**config.mk**
```make
export PLATFORM = asap7
export DESIGN_NAME = serial_sub
export DESIGN_NICKNAME = d
export VERILOG_FILES = /design/src/rtl/serial_sub.sv
export SDC_FILE = /design/constraint.sdc
export NUM_CORES = 1
export LEC_CHECK = 0
export BUFFER_PORTS_ARGS = -buffer_cell BUFx2_ASAP7_75t_R
export CAP_MARGIN = 20
export CORE_ASPECT_RATIO = 1.4
export CORE_UTILIZATION = 45
export CORNER = TC
export DETAILED_ROUTE_END_ITERATION = 7
export GPL_TIMING_DRIVEN = 0
export PLACE_DENSITY = 0.67
export SLEW_MARGIN = 20
export SYNTH_ARGS = -nofsm -noshare
export SYNTH_HDL_FRONTEND = slang
export SYNTH_SLANG_ARGS = --single-unit
```
**constraint.sdc**
```tcl
# times in ps, capacitances in fF
create_clock -name clk -period 239 [get_ports clk]
set_clock_uncertainty 20 [all_clocks]
set_input_delay 35.85 -clock clk [delete_from_list [all_inputs] [get_ports clk]]
set_output_delay 35.85 -clock clk [all_outputs]
set_load 5 [all_outputs]
```
**src/rtl/serial_sub.sv**
```systemverilog
// serial_sub: bit-serial LSB-first subtractor, d = a - b - b_in over WIDTH cycles.
// One full-subtractor cell plus a borrow flip-flop; start/done handshake.
// Optional signed-overflow output enabled by defining SERIAL_SUB_OVF_EN.
module serial_sub #(
   parameter int unsigned WIDTH = 4
) (
   input  logic             clk,
   input  logic             reset_n,
   input  logic             start,
   input  logic [WIDTH-1:0] a,
   input  logic [WIDTH-1:0] b,
   input  logic             b_in,
   output logic             busy,
   output logic             done,
`ifdef SERIAL_SUB_OVF_EN
   output logic             ovf,
`endif
   output logic [WIDTH-1:0] d,
   output logic             b_out
);

   localparam int unsigned CW = $clog2(WIDTH) + 1;

   typedef enum logic {IDLE, RUN} state_t;

   state_t           state, state_nxt;
   logic [WIDTH-1:0] a_sr, a_sr_nxt;
   logic [WIDTH-1:0] b_sr, b_sr_nxt;
   logic [WIDTH-1:0] r_sr, r_sr_nxt;
   logic             br, br_nxt;
   logic [CW-1:0]    cnt, cnt_nxt;
   logic             busy_nxt, done_nxt, b_out_nxt;
   logic [WIDTH-1:0] d_nxt;
   logic             x, y, diff_bit, borrow_bit, last_bit;
`ifdef SERIAL_SUB_OVF_EN
   logic             ovf_nxt;
`endif

   // Full-subtractor cell on the current LSBs and the stored borrow
   assign x          = a_sr[0];
   assign y          = b_sr[0];
   assign diff_bit   = x ^ y ^ br;
   assign borrow_bit = (~x & y) | (~(x ^ y) & br);
   assign last_bit   = (cnt == CW'(WIDTH - 1));

   // Next-state and next-value logic
   always_comb begin
      state_nxt = state;
      a_sr_nxt  = a_sr;
      b_sr_nxt  = b_sr;
      r_sr_nxt  = r_sr;
      br_nxt    = br;
      cnt_nxt   = cnt;
      d_nxt     = d;
      b_out_nxt = b_out;
      done_nxt  = 1'b0;
`ifdef SERIAL_SUB_OVF_EN
      ovf_nxt   = ovf;
`endif
      case (state)
         IDLE: begin
            if (start) begin
               a_sr_nxt  = a;
               b_sr_nxt  = b;
               br_nxt    = b_in;
               cnt_nxt   = '0;
               state_nxt = RUN;
            end
         end
         RUN: begin
            r_sr_nxt = {diff_bit, r_sr[WIDTH-1:1]};
            a_sr_nxt = {1'b0, a_sr[WIDTH-1:1]};
            b_sr_nxt = {1'b0, b_sr[WIDTH-1:1]};
            br_nxt   = borrow_bit;
            cnt_nxt  = cnt + CW'(1);
            if (last_bit) begin
               d_nxt     = {diff_bit, r_sr[WIDTH-1:1]};
               b_out_nxt = borrow_bit;
               done_nxt  = 1'b1;
               state_nxt = IDLE;
`ifdef SERIAL_SUB_OVF_EN
               // br here is the borrow into the MSB
               ovf_nxt   = br ^ borrow_bit;
`endif
            end
         end
         default: state_nxt = IDLE;
      endcase
      busy_nxt = (state_nxt == RUN);
   end

   // State and datapath registers
   always_ff @(posedge clk or negedge reset_n) begin
      if (!reset_n) begin
         state <= IDLE;
         a_sr  <= '0;
         b_sr  <= '0;
         r_sr  <= '0;
         br    <= 1'b0;
         cnt   <= '0;
         busy  <= 1'b0;
         done  <= 1'b0;
         d     <= '0;
         b_out <= 1'b0;
`ifdef SERIAL_SUB_OVF_EN
         ovf   <= 1'b0;
`endif
      end else begin
         state <= state_nxt;
         a_sr  <= a_sr_nxt;
         b_sr  <= b_sr_nxt;
         r_sr  <= r_sr_nxt;
         br    <= br_nxt;
         cnt   <= cnt_nxt;
         busy  <= busy_nxt;
         done  <= done_nxt;
         d     <= d_nxt;
         b_out <= b_out_nxt;
`ifdef SERIAL_SUB_OVF_EN
         ovf   <= ovf_nxt;
`endif
      end
   end

endmodule

```
==> reports/qor.csv, run 1 <==
metric,value,unit
outcome,completed,
worst setup margin,8.255,ps
RSZ-0062 raised after global routing,no,
post-synth cell types,22,
worst skew pair latency,47,ps
drt total wl,259,µm
power per cell area,27570,nW/µm²
Tot Pwr,552.8,µW
pre-CTS setup slack,-3.766,ps
All-Layer GR Usage,0.05655,
"Slew Viols, Final",0,
post-DP HPWL,184.4,µm
M4 wire length,22,µm
# IOs,19,
Setup TNS,0,ps
vias in the first global route,1013,
M2 Wirelength,93,µm
M3 wire length,133,µm
DRC,0,
fmax,4.334,GHz
Initial Util,0.4642,
post-route insts no fill,194,
asr flop ratio synth,1.000,
Final GP Congestion,0.4863,
Routed Antenna Nets,0,
chip width,6.943,µm
Most used DFF post-synth,DFFASRHQNx1,
largest net degree at the start of global routing,23,
clock buffer depth,2,
combinational power share,0.504,
Hold Fails Final Rpt,0,
cells after synthesis,94,
die area,61.93,µm²
H-tree levels,1,
Period minus WS final,230.7,ps
Startpoint Class,flop,
placed cell areas,19.01,µm²
largest fanout on the critical path,2,
Arrival @ worst endpoint,246,ps
DIE HEIGHT,8.920,µm
critical path class,reg -> reg,
CTS buffer count,3,
CORE AREA,33.17,µm²
Ys Warns,1,
routed len/inst,1.335,µm
vias per cell,5.165,
CTS tree,done,
vias,1002,
final instance area,20.05,µm²
endpoints failing setup,0,
first-pass GRT wire length,456,µm
Layout fillers,195,
Clk pwr share,0.080,
max_cap viols,0,
FP Rows,25,
clock sinks,22,
antenna cells,0,
First-pass DRT Iterations,3,
Cells after DPL,182,
NetSw,217.3,µW
Worst Tran Pin Value,96.91,ps
Leakage,0.01267,µW
global route overflow,0,
nets,159,
syn_area_per_cell,0.1638,µm²
Layout area overhead,30.21,%
Synth Cell Area,15.40,µm²
PortBufs,17,
relative slew slack,0.6971,
sequential share of the synthesized area,0.5417,
"Period Utilization, post-route",0.9655,
worst hold path class,in -> reg,
register share of total power,0.416,
CP endpoint kind,flop,
Net Sw Frac,0.3932,
Top Layer Used,M5,
worst vdd ir,0.007749,V
internal power,335.4,µW
initial drt markers,31,
Critical Path RT,255,ps
"flops & latches, synth",22,
ratio of cells with drive above 1 in the final layout,0.4167,
Clock Pin Slew Worst Setup and Hold Paths,36,ps
Root Buffer,BUFx2,
## cell type report
type	count	area, µm²	share of cell area
Clock buffer	3	0.2187	0.01091
Tap cell	50	1.458	0.07273
Tie cell	22	0.9623	0.04800
Buffer	5	0.6707	0.03345
Timing Repair Buffer	26	1.983	0.09891
Inverter	14	0.6415	0.03200
Sequential cell	22	8.340	0.4160
Multi-Input combinational cell	52	5.774	0.2880
## critical path: stages, from the launching register on
cell         delay, ps
DFFASRHQNx1         68
INVx1               20
FAx1                53
AND4x2              41
AO21x2              17
## placed cells by master (no fill, tap or decap), drive strengths merged
cell / netlist / routed
AO22: 1 / 1
XNOR2: 1 / 1
FA: 1 / 1
NOR2: 1 / 1
OA211: 9 / 9
AOI21: 12 / 12
OR4: 1 / 1
OA21: 2 / 2
OAI21: 1 / 1
NAND2: 10 / 10
OA31: 1 / 1
AO21: 3 / 3
AND2: 4 / 4
DFFASRHQN: 22 / 22
BUF: 5 / 34
TIEHI: 1 / 22
INV: 14 / 14
AND4: 5 / 5
## per-stage QoR
step           utilization  hold WS [ps]
2_1_floorplan            -        -5.313
3_3_place_gp        0.5732         34.20
3_5_place_dp        0.5732         34.29
4_1_cts             0.5996        0.1673
5_1_grt             0.6044       0.01088
6_report            0.6044         1.098
## state kept, by name, summed over array words and instances, names as in the netlist
name,count
r_sr,3
cnt,3
br,1
a_sr,4
b_sr,4
state,1
done,1
b_out,1
d,4
## cells in the mapped netlist, types with 2 or more instances
cell type	count	area share
OA21x2	2	0.013
AO21x1	2	0.011
INVx2	2	0.0076
BUFx6f	3	0.028
AND4x2	5	0.038
INVx1	12	0.034
AOI21x1	12	0.091
OA211x2	9	0.068
AND2x2	4	0.023
DFFASRHQNx1	22	0.54
NAND2x1	10	0.057
## worst paths after layout
path / startpoint / to / slack, ps / cells past startpoint
max reg2reg: b_sr[0] / d[3] / 8 / 4
max: b_sr[0] / d[3] / 8 / 4
max in group asynchronous: reset_n / a_sr[3] / 166 / 3
min: b[0] / b_sr[0] / 1 / 4
min reg2reg: b_sr[1] / b_sr[0] / 32 / 1
min in group asynchronous: reset_n / d[0] / 8 / 3
## power by group through the flow
stage	Sequential (µW)	Combinational, µW	Clock (µW)
floorplan	230	217	0
global placement	237	254	0
detailed placement	238	255	0
CTS	230	279	45.3
global route	234	293	47.4
finish	230	279	44.4
## timing repair
item	CTS	global route
hold buffers	4	2
gates resized for setup	4	1
setup endpoints to repair	1	1
pin swaps	0	0
hold endpoints to repair	24	2
setup buffers	3	0
## per-layer routing
layer  track usage  vias up
M1               -      390
M4         0.02312       10
M6               0        0
M2          0.1143      556
M5         0.02190        0
M3          0.1160       46
M7               0        -
## logic make-up after synthesis
family / after synthesis / share of synthesized area
buffers and inverters: 19 / 0.08049
and+or+nand+nor: 21 / 0.1297
DFF: 22 / 0.5417
adders and majority gates: 1 / 0.01326
xor gates and xnor gates: 1 / 0.01042
AOI/OAI and AO/OA: 29 / 0.2216
other: 1 / 0.002841
Note: power is estimated with default switching activity, not from simulation.
==> run 2: changes to the inputs <==
--- a/config.mk
+++ b/config.mk
@@ -10,9 +10,10 @@
 export CORE_ASPECT_RATIO = 1.4
 export CORE_UTILIZATION = 45
 export CORNER = TC
+export CTS_CLUSTER_SIZE = 16
 export DETAILED_ROUTE_END_ITERATION = 7
 export GPL_TIMING_DRIVEN = 0
-export PLACE_DENSITY = 0.67
+export PLACE_DENSITY = 0.74
 export SLEW_MARGIN = 20
 export SYNTH_ARGS = -nofsm -noshare
 export SYNTH_HDL_FRONTEND = slang
==> run 2 against run 1 <==
Effect of this change:
- cell count grew 0.52%
- sequential share of layout area shrank 0.33 points
- largest power group unchanged
- critical endpoint is now br
- critical path depth is the same
- first-iteration DRC count shrank 29%
- worst hold slack lost 0.13 ps
==> reports/qor.csv, run 2 (synthesized netlist as in run 1, its figures left out) <==
metric,value,unit,change
"Period Utilization, post-route",0.9724,,+0.006943
Worst Setup EP,br,,
Root Buffer,BUFx2,,
Period minus WS final,232.4,ps,+1.659 ps
vias per cell,5.205,,+0.78%
Routed Antenna Nets,0,,unchanged
critical path class,reg -> reg,,
endpoints failing setup,0,,unchanged
Critical Path RT,248,ps,-6 ps
PortBufs,17,,unchanged
chip width,6.943,µm,unchanged
clock buffer depth,2,,unchanged
"Slew Viols, Final",0,,unchanged
fmax,4.303,GHz,-0.71%
Clock Pin Slew Worst Setup and Hold Paths,37,ps,about the same
Layout fillers,175,,-10%
Largest regs,"a_sr x4, b_sr x4, d x4",,
most frequent cells in the layout,"26 x BUFx2, 22 x DFFASRHQNx1, 22 x TIEHIx1",,
initial drt markers,22,,-29%
DRC,0,,unchanged
combinational power share,0.491,,-0.013
FF-to-FF path depth,4,,unchanged
Final GP Congestion,0.4886,,+0.47%
Net Sw Frac,0.3867,,-0.006512
First-pass DRT Iterations,2,,-1
worst vdd ir,0.01051,V,+36%
power per cell area,28100,nW/µm²,+1.9%
# IOs,19,,unchanged
RSZ-0062 raised after global routing,no,,
r2r setup slk,7,ps,-2 ps
drt total wl,260,µm,+0.39%
DIE HEIGHT,8.920,µm,unchanged
Leakage,0.01287,µW,+1.5%
die area,61.93,µm²,unchanged
internal power,348.2,µW,+3.8%
NetSw,219.5,µW,+1.0%
routed len/inst,1.333,µm,-0.13%
relative slew slack,0.7004,,+0.003279
Worst Tran Pin Value,95.86,ps,-1.049 ps
R2R Path End,br,,
register share of total power,0.404,,-0.012
CORE AREA,33.17,µm²,unchanged
Layout area overhead,31.25,%,
Tot Pwr,567.8,µW,+2.7%
CTS buffer count,3,,unchanged
nets,159,,unchanged
ratio of cells with drive above 1 in the final layout,0.4207,,+0.004023
Startpoint Class,flop,,
FP Rows,25,,unchanged
r2r startpoint,state,,
All-Layer GR Usage,0.05746,,+0.0009183
largest fanout on the critical path,10,,+8
worst skew pair latency,47,ps,about the same
vias,1015,,+1.3%
CP startpoint,state,,
Arrival @ worst endpoint,241,ps,-5 ps
Util after Layout,0.6092,,+0.004835
largest net degree at the start of global routing,23,,unchanged
H-tree levels,1,,unchanged
worst hold path class,in -> reg,,
vias in the first global route,1025,,+1.2%
"commonest non-fill, non-tap cell in the layout",BUFx2,,
outcome,completed,,
Initial Util,0.4642,,unchanged
CP endpoint kind,flop,,
Hold Fails Final Rpt,0,,unchanged
clock sinks,22,,unchanged
antenna cells,0,,unchanged
first-pass GRT wire length,458,µm,+0.44%
CTS tree,done,,
post-DP HPWL,189.8,µm,+2.9%
max_cap viols,0,,unchanged
Clk pwr share,0.104,,+0.024
global route overflow,0,,unchanged
-- run 2: metal layers --
metal	global-route usage	part of all wire	wire length (µm)	vias to the layer above
M2	0.1178	0.36	93	574
M3	0.1237	0.54	140	40
M6	0	0	0	0
M7	0	0	0	-
M1	-	-	-	391
M5	0.01985	0.031	8	0
M4	0.01651	0.065	17	10
-- run 2: worst min path at each step --
stage | start | endpoint | slack [ps] | cells past startpoint
after floorplan | reset_n | a_sr[0] | -5 | 0
after global placement | reset_n | cnt[0] | 34 | 1
after detailed placement | reset_n | cnt[1] | 34 | 1
after CTS | b[0] | b_sr[0] | 0.5 | 4
after global routing | a[0] | a_sr[0] | 0.3 | 4
final | a[0] | a_sr[0] | 1 | 4
-- run 2: worst max-delay path, cell delays in order, from the launching register on --
cell         delay (ps)
DFFASRHQNx1          71
BUFx3                30
BUFx2                33
OA211x2              46
AOI21x1              13
-- run 2: area by class of cell --
class	count	area (µm²)	share of cell area
Inverter	14	0.6415	0.03175
Tap cell	50	1.458	0.07215
Sequential cell	22	8.340	0.4127
Timing Repair Buffer	26	1.983	0.09812
Clock buffer	4	0.3937	0.01948
Buffer	5	0.6561	0.03247
Multi-Input combinational cell	52	5.774	0.2857
Tie cell	22	0.9623	0.04762
-- run 2: power by group through the flow --
stage	logic (µW)	registers, µW	clock network [µW]
final	279	230	59.2
after detailed placement	256	238	0
after CTS	280	230	59.9
after global placement	254	237	0
after global routing	293	234	62.7
after floorplan	217	230	0
-- run 2: repair_timing --
item	4_1_cts	5_1_grt
hold buffers	5	1
endpoints found under the hold margin	25	1
gates cloned	0	0
pin swaps	0	1
setup buffers	3	0
gates resized for setup	4	0
setup endpoints to repair	1	1
-- run 2: stage by stage --
stage               worst slack [ps]  std cells  instance area, µm²  TNS, ps  hold slack, ps
floorplan                      21.40        115               16.32        0          -5.313
global route                 0.07300        195               20.21        0          0.2789
global placement              -4.900        182               19.01   -4.900           34.13
CTS                            2.444        194               20.14        0          0.4900
detailed placement            -3.918        182               19.01   -3.918           34.18
finish                         6.596        195               20.21        0          0.9700
